### config.mk
export PLATFORM = ihp-sg13g2
export DESIGN_NAME = cla_nibble_seq
export DESIGN_NICKNAME = d
export VERILOG_FILES = /design/src/rtl/cla_nibble_seq.sv
export SDC_FILE = /design/constraint.sdc
export NUM_CORES = 1
export LEC_CHECK = 0
export BUFFER_PORTS_ARGS = -buffer_cell sg13g2_buf_2
export CAP_MARGIN = 10
export CELL_PAD_IN_SITES_DETAIL_PLACEMENT = 1
export CELL_PAD_IN_SITES_GLOBAL_PLACEMENT = 1
export CORE_ASPECT_RATIO = 1.2
export CORE_MARGIN = 24
export CORE_UTILIZATION = 41
export DETAILED_ROUTE_END_ITERATION = 16
export GPL_ROUTABILITY_DRIVEN = 0
export PLACE_DENSITY = 0.88
export SYNTH_ARGS = -nofsm -noshare
export SYNTH_HDL_FRONTEND = slang
export SYNTH_SLANG_ARGS = --single-unit
export TNS_END_PERCENT = 20
### constraint.sdc
create_clock -name clk -period 0.93 [get_ports clk]
set_input_delay 0.093 -clock clk [delete_from_list [all_inputs] [get_ports clk]]
set_output_delay 0.093 -clock clk [all_outputs]
set_load 0.005 [all_outputs]
### src/rtl/cla_nibble_seq.sv
// Multi-precision adder: one shared 4-bit carry-lookahead slice is stepped across
// NIBBLES nibbles, LSB first. Define CLA_SEQ_OVF_EN to add the signed-overflow output ovf.
module cla_nibble_seq #(
   parameter int NIBBLES = 4
) (
   input  logic                   clk,
   input  logic                   rst,
   input  logic                   in_valid,
   output logic                   in_ready,
   input  logic [4*NIBBLES-1:0]   a,
   input  logic [4*NIBBLES-1:0]   b,
   input  logic                   cin,
   output logic                   out_valid,
   input  logic                   out_ready,
   output logic [4*NIBBLES-1:0]   sum,
   output logic                   cout,
`ifdef CLA_SEQ_OVF_EN
   output logic                   busy,
   output logic                   ovf
`else
   output logic                   busy
`endif
);

   localparam int W    = 4 * NIBBLES;
   localparam int IDXW = (NIBBLES > 1) ? $clog2(NIBBLES) : 1;

   typedef enum logic [1:0] {
      IDLE = 2'd0,
      RUN  = 2'd1,
      DONE = 2'd2
   } state_t;

   state_t            state;
   logic [W-1:0]      a_sh;
   logic [W-1:0]      b_sh;
   logic              carry;
   logic [IDXW-1:0]   idx;

   logic [3:0]        slice_g;
   logic [3:0]        slice_p;
   logic [4:0]        slice_c;
   logic [3:0]        slice_sum;
   logic              last_pass;

   // Shared 4-bit CLA slice: every carry is a flat function of g, p and the carry register.
   always_comb begin
      slice_g    = a_sh[3:0] & b_sh[3:0];
      slice_p    = a_sh[3:0] ^ b_sh[3:0];
      slice_c[0] = carry;
      slice_c[1] = slice_g[0] | (slice_p[0] & carry);
      slice_c[2] = slice_g[1] | (slice_p[1] & slice_g[0])
                 | (slice_p[1] & slice_p[0] & carry);
      slice_c[3] = slice_g[2] | (slice_p[2] & slice_g[1])
                 | (slice_p[2] & slice_p[1] & slice_g[0])
                 | (slice_p[2] & slice_p[1] & slice_p[0] & carry);
      slice_c[4] = slice_g[3] | (slice_p[3] & slice_g[2])
                 | (slice_p[3] & slice_p[2] & slice_g[1])
                 | (slice_p[3] & slice_p[2] & slice_p[1] & slice_g[0])
                 | (slice_p[3] & slice_p[2] & slice_p[1] & slice_p[0] & carry);
      slice_sum  = slice_p ^ slice_c[3:0];
      last_pass  = (idx == IDXW'(NIBBLES - 1));
   end

   // Control and datapath share one register block; handshake flags are registered with the state.
   always_ff @(posedge clk) begin
      if (rst) begin
         state     <= IDLE;
         in_ready  <= 1'b1;
         out_valid <= 1'b0;
         busy      <= 1'b0;
         sum       <= '0;
         cout      <= 1'b0;
         carry     <= 1'b0;
         idx       <= '0;
         a_sh      <= '0;
         b_sh      <= '0;
`ifdef CLA_SEQ_OVF_EN
         ovf       <= 1'b0;
`endif
      end else begin
         case (state)
            IDLE: begin
               if (in_valid) begin
                  a_sh     <= a;
                  b_sh     <= b;
                  carry    <= cin;
                  idx      <= '0;
                  state    <= RUN;
                  in_ready <= 1'b0;
                  busy     <= 1'b1;
               end
            end
            RUN: begin
               // New nibble enters at the top so nibble k lands at bits 4k+3:4k after the last pass.
               sum   <= (sum >> 4) | (W'(slice_sum) << (W - 4));
               carry <= slice_c[4];
               a_sh  <= a_sh >> 4;
               b_sh  <= b_sh >> 4;
               if (last_pass) begin
                  cout      <= slice_c[4];
                  state     <= DONE;
                  out_valid <= 1'b1;
`ifdef CLA_SEQ_OVF_EN
                  ovf       <= slice_c[3] ^ slice_c[4];
`endif
               end else begin
                  idx <= idx + IDXW'(1);
               end
            end
            DONE: begin
               if (out_ready) begin
                  state     <= IDLE;
                  out_valid <= 1'b0;
                  in_ready  <= 1'b1;
                  busy      <= 1'b0;
               end
            end
            default: begin
               state     <= IDLE;
               in_ready  <= 1'b1;
               out_valid <= 1'b0;
               busy      <= 1'b0;
            end
         endcase
      end
   end

endmodule

# == Word-level counts from Yosys, hierarchy flattened ==
# Cells that the tools add are included.
# classes
add_sub_neg,1
order_cmp,0
mul,0
n_shift,0
n_bitwise,32
reduce_logical,8
eq_ne,7
mux,21
n_div,0
# op_table
op,n
case mux 16 bit (2 select lines),2
2-to-1 mux 16 bit,2
bitwise AND 1 bit,16
OR 12 x 16 -> 16 bit,1
AND reduction 3 bit,4
2-to-1 mux 2 bit,5
OR 1 bit,10
case mux 1 bit (3 select lines),3
"inequality test 2 bit, second input constant",4
XOR 4 bit,2
2-to-1 mux 1 bit,6
case mux 2 bit (3 select lines),1
bitwise AND 4 bit,1
"equality test 2 bit, second input constant",2
case mux 2 bit (2 select lines),1
AND reduction 2 bit,2
"adder 2 x 1 -> 2 bit, second input constant",1
"equality test 2 x 1 -> 1 bit, second input constant",1
zero test 2 bit,1
NOT 1 bit,2
case mux 1 bit (2 select lines),1
nonzero test 2 bit,1
# totals
ff_bits,57
rom_bits,0
latch_bits,0
wordCells,79
n_memories,0
ramBits,0
in_bits,37
out_inout_bits,20

# == Depth between registers and ports, before layout ==
# Gate-level depths: netlist of run 1.
# depth
word_depth,7
mapped_depth,8
depth_no_buf,5

# == Worst setup path after synthesis of run 1 ==
# OpenSTA, ideal clock, no wires.
# synth_path
path_kind,register -> register
start,reg carry
end,reg sum[15]
setup_time_ns,0.123
synth_period_minus_slack_ns,0.873
required_ns,0.807
t_arrival_ns,0.750
stages_incl_launch_ff,6
n_path_buf,0
setup_slack_ns,0.057
cell_sequence,dfrbpq_1 > o21ai_1 > a21o_1 > a221oi_1 > xnor2_1 > o21ai_1
# synth_via
elab_chain_cells,4
# synth_lines
item,line_no,rtl
"start, declared",37,logic carry;
"start signal, assigned",87,carry <= cin;
"start signal, assigned",97,carry <= slice_c[4];
bitwise AND 1 bit,56,| (slice_p[2] & slice_p[1] & slice_p[0] & carry);
OR 1 bit,56,
XOR 4 bit,61,slice_sum = slice_p ^ slice_c[3:0];
OR 12 x 16 -> 16 bit,96,sum <= (sum >> 4) | (W'(slice_sum) << (W - 4));
"end signal, assigned",96,
"end, declared",15,"output logic [4*NIBBLES-1:0] sum,"
# No other way between the ends.
# A chain may end at the register's enable or synchronous reset.

# == Worst setup path after layout of run 1 ==
# layout_path
start,reg a_sh[0]
end,reg cout
# layout_via
elab_chain_cells,4
elab_cells_between_ends,7
classes_between,7 x bitwise
# layout_lines
item,line_no,rtl
"start, declared",35,logic [W-1:0] a_sh;
"start signal, assigned",98,a_sh <= a_sh >> 4;
bitwise AND 4 bit / XOR 4 bit (equally long branches),"48, 49",
"bitwise AND 1 bit, on equally long branches","59, 60",
OR 1 bit / bitwise AND 1 bit (equally long branches),"59, 60",
OR 1 bit (*),60,| (slice_p[3] & slice_p[2] & slice_p[1] & slice_p[0] & carry);
"end signal, assigned",101,cout <= slice_c[4];
"end, declared",16,"output logic cout,"
# Every way passes the cells marked *; elsewhere a longest branch is shown, timed or not.

==> results.md, run 1 <==
- Sink Count: 57
- Yosys warnings: 1
- Multiplexer share of the synthesized area: 0%
- Tot GR Track Use: 6.96%
- Cell breakdown of the critical path: o21ai_1 -> buf_1 -> a21o_1 -> a22oi_1 -> nor2_1 -> nor3_2
- Combinational share of power: 12.3%
- Critical Path AT: 1.23 ns
- N_taps: 0
- Initial detailed-routing violation count: 144
- Crit Path Category: reg2reg
- Sequential share of the synthesized area: 48.1%
- Distinct cells, synth: 28
- Tcrit/Tclk final: 109%
- Initial Utilization: 42.9%
- IO Count: 57
- PwrDens: 813 nW/µm²
- DR vias: 3086
- Final nets: 566
- Worst path slowest cell: dfrbpq_2
- Fmax: 985 MHz
- Port Buffer Count: 56
- Leading area contributor after synthesis: dfrbpq_1
- Slew Limit Fails: 0
- Psw: 1.27 mW
- Placed insts: 493
- Metal4 wire len: 755 µm
- Worst hold path type: in2reg
- CTS Buffer Depth: 2
- Hpwl dp: 10.1 mm
- Mean post-synth cell area: 16.6 µm²
- Final-report hold violation count: 0
- Compound-Gate Fraction of Synth Area: 20.1%
- Area of the multi-input gates: 2700 µm²
- PnR worst setup slack: -0.0850 ns
- Unrepaired setup endpoints after global routing: true
- Least-Margin Pin Slew: 0.231 ns
- Failing checks: max-fanout violations, negative setup slack
- Final Non-Filler Cells: 534
- Final WL: 15.3 mm
- Final worst path period need: 1.01 ns
- ANT cells: 0
- Final setup violation count: 33
- WP data required: 1.14 ns
- Initial antenna violation count: 0
- H-tree depth: 4
- Total congestion overflow: 0
- Clk pin slew, worst setup/hold paths: 0.03 ns
- Die height: 178 µm
- LEAKAGE: 351 nW
- Clock Latency Late Sink: 0.33 ns
- Sequential power share: 55.3%
- Full die area: 27900 µm²
- Final Power: 6.42 mW
- Die W: 157 µm
- Antenna-violating nets left: 0
- Yosys reg bits: 57
- Row cnt: 33
- Worst-path maximum fanout: 5
- Max_slew headroom: 90.8%
- CTS tree: done
- Worst Skew: 0.00497 ns
- Max-fanout violation count: 1
- Main combinational cell family by area after synthesis: simple AND/OR/NAND/NOR gates
- DRC: 0
- Core area: 13500 µm²
- Vias in the first global route: 3086
- Startpoint types: flop
- Simple-Gate Fraction of Synth Area: 22.1%
- Synth top area share: 48.1%
- FF/Latch Area: 2800 µm²
- Layout filler cell count: 917
- Sw Share: 19.7%
- MaxCap Viol Count: 0
- Avg WL per Cell: 28.7 µm
- Worst vdd ir: 7730 µV
- Metal2 WL: 8.81 mm
- Int Power: 5.16 mW
- Setup crit end kind: flop
- Main synth FF type: dfrbpq_1
- Share of cells above drive strength 1: 41.4%
- Largest net degree at the start of global routing: 17
- Layout area overhead: 35.9%
- Number of vias per cell: 5.78
- Slowest stage delay, CP: 0.20 ns
- First-pass GRT wire length: 21.4 mm
- CTS Buf Count: 17
- Cell count after synthesis: 351
- Cell area after synthesis: 5810 µm²
- Outcome: finished with violations
- Clock share of power: 32.4%
- Metal3 wire len: 5.75 mm
- Detailed Routing Iterations Pass 1: 4
- Root Buffer Master: buf_4
- Xor and xnor fraction of the mapped netlist area: 2.00%
- Synth top area cells: dfrbpq_1, a21oi_1, a21oi_2
[worst max-delay path: cells and delay by family, from the launching register on]
kind	cells	cell delay, ns
DFF	1	0.20
AOI/OAI and AO/OA	3	0.43
and+or+nand+nor	2	0.16
buffers and inverters	1	0.12
[routing by layer]
| layer | track usage (%) | vias to the layer above | share of wire [%] |
|---|---|---|---|
| Metal5 | 0 | - | 0 |
| Metal4 | 0.229 | 0 | 4.9 |
| Metal3 | 8.93 | 91 | 38 |
| Metal2 | 20.0 | 1470 | 58 |
| Metal1 | - | 1525 | - |
[final timing paths]
kind	start	end	slack [ns]	cells after the start
worst max-delay path	a_sh[0]	cout	-0.08	6
worst min register to register	sum[2]	sum[2]	0.29	2
worst max register to register	a_sh[0]	cout	-0.08	6
worst min-delay path	a[9]	a_sh[9]	0.02	5
[layout by cell type (no fill, tap or decap), drive strengths merged]
cell type and n:
buf 141, nand2 81, a21oi 79, tiehi 57
dfrbpq 57, nor2 46, o21ai 13, a22oi 12
inv 12, xnor2 7, or2 5, dlygate4sd3 5
nor2b 4, nand3 3, and2 3, nor3 3
a21o 2, nand2b 2, a221oi 1, xor2 1
[cell families after synthesis]
logic type      Yosys count
compound gates          107
xor+xnor                  8
buf+inv                  31
flops                    57
other cells               1
simple gates            147
[metrics by stage]
| step | setup TNS [ns] | instance area (µm²) | utilization, % | worst slack [ns] | hold WS [ns] |
|---|---|---|---|---|---|
| 5_1_grt | -3.64 | 7900 | 58.4 | -0.148 | -0.000695 |
| 2_1_floorplan | 0 | 6220 | - | 0.0569 | 0.253 |
| 3_3_place_gp | -0.00345 | 6980 | 51.6 | -0.00345 | 0.286 |
| 4_1_cts | -0.0378 | 7540 | 55.7 | -0.0318 | 0.00680 |
| 6_report | -1.28 | 7900 | 58.4 | -0.0850 | 0.0183 |
| 3_5_place_dp | -0.208 | 6980 | 51.6 | -0.0442 | 0.287 |
[cell usage after synthesis (4+ instances only)]
cell,n
dfrbpq_1,57
inv_1,4
or2_1,5
xnor2_1,7
nor2_1,23
o21ai_1,13
a21oi_1,49
nand2_2,24
a21oi_2,30
buf_1,8
a22oi_1,12
nand2_1,57
nor2_2,23
buf_8,12
[sequential cells by signal (all words and copies together) (netlist names)]
signal / cells
carry: 1
cout: 1
in_ready: 1
b_sh: 16
state: 2
out_valid: 1
sum: 16
a_sh: 16
idx: 2
busy: 1
[area by class of cell]
cell class / instances / area share, %
Clock inverter: 7 / 0.483
Sequential cell: 57 / 35.5
Clock buffer: 17 / 4.96
Inverter: 5 / 0.368
Timing Repair Buffer: 129 / 19.3
Tie cell: 57 / 5.24
Multi-Input combinational cell: 262 / 34.2
[timing repair]
action	CTS	global route
resized for setup	17	38
endpoints found under the hold margin	1	4
hold buffers	1	4
setup buffers	5	7
endpoints found under the setup margin	46	47
pin swaps	5	8
[power groups by stage]
stage / Sequential (mW) / Combinational [mW] / Clock (mW)
floorplan: 3.55 / 0.425 / 0
global placement: 3.56 / 0.611 / 0
detailed placement: 3.57 / 0.638 / 0
CTS: 3.55 / 0.671 / 2.12
global route: 3.56 / 0.861 / 2.26
finish: 3.55 / 0.793 / 2.08
Note: power is estimated with default switching activity, not from simulation.
==> inputs of run 2 (changes only) <==
ABC_CLOCK_PERIOD_IN_PS = 900   (was not set)
PLACE_DENSITY = not set   (was 0.88)
PLACE_DENSITY_LB_ADDON = 0.12   (was not set)
clock period = 0.9 ns   (was 0.93 ns; I/O delays follow)
==> run 2 against run 1 <==
The flow still finishes with violations (max-fanout violations, negative setup slack). Worst setup slack improved by 0.060 ns. Routed wire length fell by 17%. First-iteration DRC count is 30% lower. Total power is 2.8% higher. Critical path depth did not move. Core utilization increased by 1.5 points.
==> results.md, run 2 (synthesized netlist as in run 1, its figures left out) <==
- Final-report hold violation count: 0
- Crit path buffers/inverters: 1
- Critical Path Most Common Cell: a22oi_1
- R2R Setup Slk: -0.02 ns
- Die W: 157 µm
- Vias in the first global route: 3013
- FF-to-FF Start: b_sh[1]
- Outcome: finished with violations
- Root Buffer Master: buf_4
- Worst-path maximum fanout: 5
- Metal3 wire len: 5.02 mm
- Int Power: 5.36 mW
- Sink Count: 57
- Row cnt: 33
- Failing checks: max-fanout violations, negative setup slack
- Area post-placement: 7020 µm²
- Worst path slowest cell: dfrbpq_2
- Psw: 1.24 mW
- Detailed Routing Iterations Pass 1: 4
- Max_slew headroom: 92.5%
- Most common cell after layout, fill and taps aside: buf_2
- Pre-CTS setup slack: -0.0482 ns
- Fmax: 1080 MHz
- PnR worst setup slack: -0.0246 ns
- Worst hold margin: 0.0161 ns
- Sequential power share: 55.5%
- Critical Path AT: 1.13 ns
- DR vias: 2810
- Initial Utilization: 42.9%
- Sw Share: 18.8%
- Setup crit end kind: flop
- Startpoint types: flop
- Hpwl dp: 9.85 mm
- Commonest non-fill, non-tap cells in the layout: buf_2, tiehi, nand2_1
- Port Buffer Count: 56
- Layout filler cell count: 892
- CTS Buf Count: 17
- CTS Buffer Depth: 2
- Worst Skew: 0.0116 ns
- Share of cells above drive strength 1: 41.1%
- Worst Hold Endpoint: b_sh[8]
- Avg WL per Cell: 23.3 µm
- Hold depth: 5
- Tcrit/Tclk final: 103%
- DRC: 0
- Final WL: 12.8 mm
- Total congestion overflow: 0
- Combinational share of power: 12.2%
- R2R Path End: cout
- Least-Margin Pin Slew: 0.189 ns
- Layout area overhead: 39.4%
- N_taps: 0
- Initial antenna violation count: 0
- Final nets: 580
- Slowest stage delay, CP: 0.21 ns
- Max-fanout violation count: 1
- Biggest regs: a_sh x16, b_sh x16, sum x16
- Antenna-violating nets left: 0
- IO Count: 57
- Final Power: 6.60 mW
- Unrepaired setup endpoints after global routing: true
- Metal2 WL: 7.67 mm
- LEAKAGE: 348 nW
- Worst hold path type: in2reg
- Die height: 178 µm
- Metal4 wire len: 74 µm
- Tot GR Track Use: 6.22%
- Worst vdd ir: 10200 µV
- PwrDens: 815 nW/µm²
- Full die area: 27900 µm²
- ANT cells: 0
- Worst Hold Launch: b[8]
- Slew Limit Fails: 0
- R2r worst-path depth: 6
- CP delay by family, top: compound AO/OA/AOI/OAI gates
- Number of vias per cell: 5.13
- First-pass GRT wire length: 19.3 mm
- Crit Path Category: reg2reg
- MaxCap Viol Count: 0
- Clk pin slew, worst setup/hold paths: 0.03 ns
- Core area: 13500 µm²
- Largest net degree at the start of global routing: 17
- Setup TNS: -0.0252 ns
- Final setup violation count: 2
- CTS tree: done
- Final worst path period need: 0.925 ns
- Clock Latency Late Sink: 0.33 ns
- H-tree depth: 4
- Initial detailed-routing violation count: 101
- Post-route cell area: 8100 µm²
- Clock share of power: 32.3%
- WP data required: 1.10 ns
- Cell breakdown of the critical path: a22oi_1 -> a21o_1 -> a22oi_1 -> buf_1 -> nor2_2 -> nor3_2
==> run 2: power groups by stage <==
stage / clock, mW / sequential, mW / combinational, mW
global placement: 0 / 3.68 / 0.652
floorplan: 0 / 3.67 / 0.439
finish: 2.13 / 3.66 / 0.808
detailed placement: 0 / 3.69 / 0.667
CTS: 2.18 / 3.66 / 0.704
global route: 2.30 / 3.67 / 0.888
==> run 2: per-layer routing <==
metal | GRT usage, % | share of wire (%) | vias to the layer above
Metal4 | 0 | 0.58 | 0
Metal2 | 16.9 | 60 | 1238
Metal3 | 8.91 | 39 | 18
Metal1 | - | - | 1554
Metal5 | 0 | 0 | -
==> run 2: per-stage QoR <==
step	cells	utilization (%)
2_1_floorplan	407	-
3_3_place_gp	497	51.9
3_5_place_dp	497	51.9
4_1_cts	528	56.2
5_1_grt	548	59.8
6_report	548	59.8
==> run 2: worst max-delay path by stage <==
stage          depth (start not counted)  slack, ns      end     start
2_1_floorplan                          5       0.03  sum[15]     carry
3_3_place_gp                           6     -0.006  a_sh[9]  state[0]
3_5_place_dp                           5      -0.05    carry   a_sh[1]
4_1_cts                                7      -0.02  a_sh[1]  state[1]
5_1_grt                                6      -0.08     cout   b_sh[1]
6_report                               6      -0.02     cout   b_sh[1]
==> run 2: area by class of cell <==
class                      instances  area, µm²  area share [%]
inverter                           5       29.0           0.359
clock inverter                     7       38.1           0.471
sequential                        57       2810            34.7
timing repair buffer             143       1730            21.3
multi-input combinational        262       2690            33.2
tie                               57        414            5.11
clock buffer                      17        392            4.84
==> run 2: tightest hold or removal path, cell delays in order <==
cell     delay (ns)
buf_2          0.06
nand2_1        0.05
a21oi_2        0.06
a21oi_2        0.04
nor2_2         0.03
==> run 2: what timing repair did <==
item | CTS | global route
setup buffers | 6 | 7
endpoints found under the setup margin | 32 | 51
gates resized for setup | 22 | 34
gates cloned | 0 | 0
endpoints found under the hold margin | 1 | 15
hold buffers | 1 | 14
pin swaps | 4 | 6
==> inputs of run 3 (changes only) <==
--- a/config.mk
+++ b/config.mk
@@ -17,3 +17,5 @@
 export GPL_ROUTABILITY_DRIVEN = 0
+export GPL_TIMING_DRIVEN = 0
 export PLACE_DENSITY_LB_ADDON = 0.12
+export REMOVE_ABC_BUFFERS = 1
 export SYNTH_ARGS = -nofsm -noshare
==> constraint.sdc (replaced) <==
create_clock -name clk -period 0.9 [get_ports clk]
set_input_delay 0.045 -clock clk [delete_from_list [all_inputs] [get_ports clk]]
set_output_delay 0.045 -clock clk [all_outputs]
set_load 0.005 [all_outputs]
==> run 3 against run 2 <==
The flow still finishes with violations (max-fanout violations, negative setup slack). Maximum frequency is 11% lower. Sequential cell count stayed put. Register-to-register slack worse by 0.12 ns. Final cell count is 2.7% higher. Cell area is 7.6% higher. Sequential share of layout area is 2.5 points lower. Total power is 2.7% higher. Critical endpoint is now b_sh[8]. Highest routed layer unchanged.
==> results.md, run 3 (synthesized netlist as in run 1, its figures left out) <==
- PwrDens: 778 nW/µm²
- Final Power: 6.78 mW
- Tot GR Track Use: 7.15%
- Fmax: 958 MHz
- N_taps: 0
- Startpoint types: flop
- Root Buffer Master: buf_4
- CTS Buffer Depth: 2
- LEAKAGE: 317 nW
- DRC: 0
- WP data required: 1.11 ns
- Share of cells above drive strength 1: 43.9%
- Final core utilization: 64.4%
- Hpwl dp: 9.68 mm
- Clock Latency Late Sink: 0.33 ns
- Port Buffer Count: 56
- ANT cells: 0
- Initial detailed-routing violation count: 176
- Layout area overhead: 49.9%
- Largest net degree at the start of global routing: 17
- Core area: 13500 µm²
- Final nets: 595
- Final-report hold violation count: 0
- Detailed Routing Iterations Pass 1: 4
- CTS Buf Count: 17
- Die height: 178 µm
- Clk pin slew, worst setup/hold paths: 0.03 ns
- Critical Path AT: 1.25 ns
- IO Count: 57
- Vias in the first global route: 3155
- Least-Margin Pin Slew: 0.258 ns
- PnR worst setup slack: -0.144 ns
- Worst-path maximum fanout: 8
- Initial antenna violation count: 0
- Full die area: 27900 µm²
- Sink Count: 57
- Row cnt: 33
- Worst hold path type: in2reg
- Final WL: 14.5 mm
- Failing checks: max-fanout violations, negative setup slack
- CTS tree: done
- H-tree depth: 4
- Initial Utilization: 42.9%
- DR vias: 2989
- Final worst path period need: 1.04 ns
- Layout filler cell count: 883
- MaxCap Viol Count: 0
- Outcome: finished with violations
- Total congestion overflow: 0
- Commonest non-fill, non-tap cells in the layout: buf_2, tiehi, a21oi_2
- Setup crit end kind: flop
- Worst Skew: 0.00538 ns
- Number of vias per cell: 5.31
- Biggest regs: a_sh x16, b_sh x16, sum x16
- Tcrit/Tclk final: 116%
- Worst vdd ir: 14900 µV
- Max-fanout violation count: 1
- Most common cell after layout, fill and taps aside: buf_2
- Slew Limit Fails: 0
- Crit Path Category: reg2reg
- Max_slew headroom: 89.7%
- Die W: 157 µm
- Final setup violation count: 51
- Avg WL per Cell: 25.7 µm
- Antenna-violating nets left: 0
- First-pass GRT wire length: 21.9 mm
- Unrepaired setup endpoints after global routing: true
==> run 3: cell types whose count changed in the layout (fill, tap and decap cells not counted), sizes merged <==
cell / delta
dlygate4sd3: +19
buf: -4
==> run 3: critical path, stage by stage (launching register included) <==
cell and delay, ns:
dfrbpq_2 0.22, buf_8 0.09, nor2b_2 0.16, buf_8 0.13
buf_16 0.08, nand2_2 0.05, a21oi_2 0.08, a21oi_2 0.04
nor2_2 0.05
==> run 3: metal layers <==
metal | up-vias | global-route usage (%) | wire length [µm]
Metal1 | 1583 | - | -
Metal2 | 1367 | 19.0 | 8540
Metal3 | 39 | 10.6 | 5780
Metal4 | 0 | 0 | 175
Metal5 | - | 0 | 0
==> run 3: area by class of cell <==
| class | instances | area [µm²] | share of cell area [%] |
|---|---|---|---|
| flip-flops and latches | 57 | 2800 | 32.2 |
| clock buffers | 17 | 392 | 4.50 |
| clock inverters | 7 | 38.1 | 0.437 |
| repair buffers | 158 | 2240 | 25.7 |
| tie cells | 57 | 414 | 4.75 |
| inverters | 5 | 41.7 | 0.479 |
| multi-input cells | 262 | 2780 | 31.9 |
==> run 3: metrics by stage <==
| step | hold WS (ns) | area (µm²) | setup TNS, ns | worst slack (ns) | instances |
|---|---|---|---|---|---|
| 3_3_place_gp | 0.282 | 6310 | -86.21 | -2.48 | 437 |
| 3_5_place_dp | 0.286 | 6570 | -24.27 | -0.866 | 472 |
| 2_1_floorplan | 0.0977 | 5800 | -50.87 | -1.65 | 381 |
| 6_report | 0.0375 | 8710 | -4.43 | -0.144 | 563 |
| 5_1_grt | 0.0287 | 8710 | -7.07 | -0.191 | 563 |
| 4_1_cts | 0.0167 | 8330 | -3.62 | -0.119 | 550 |
==> run 3: path summary, 6_finish.rpt <==
check	startpoint	endpoint	slack, ns	cells after the start
worst max-delay path	state[0]	b_sh[8]	-0.14	8
worst min register to register	sum[3]	sum[3]	0.30	2
worst max register to register	state[0]	b_sh[8]	-0.14	8
worst min-delay path	in_valid	idx[1]	0.04	4
==> run 3: where the power goes <==
group	total [mW]	internal, mW	switching (mW)
combinational	0.952	0.511	0.441
sequential	3.67	3.58	0.0835
clock	2.16	1.36	0.797
total	6.78	5.46	1.32
==> run 3: repair_timing <==
item	CTS	global route
hold buffers	34	0
gates cloned	0	0
endpoints found under the hold margin	35	0
pin swaps	3	10
resized for setup	104	49
endpoints found under the setup margin	52	53
setup buffers	21	13
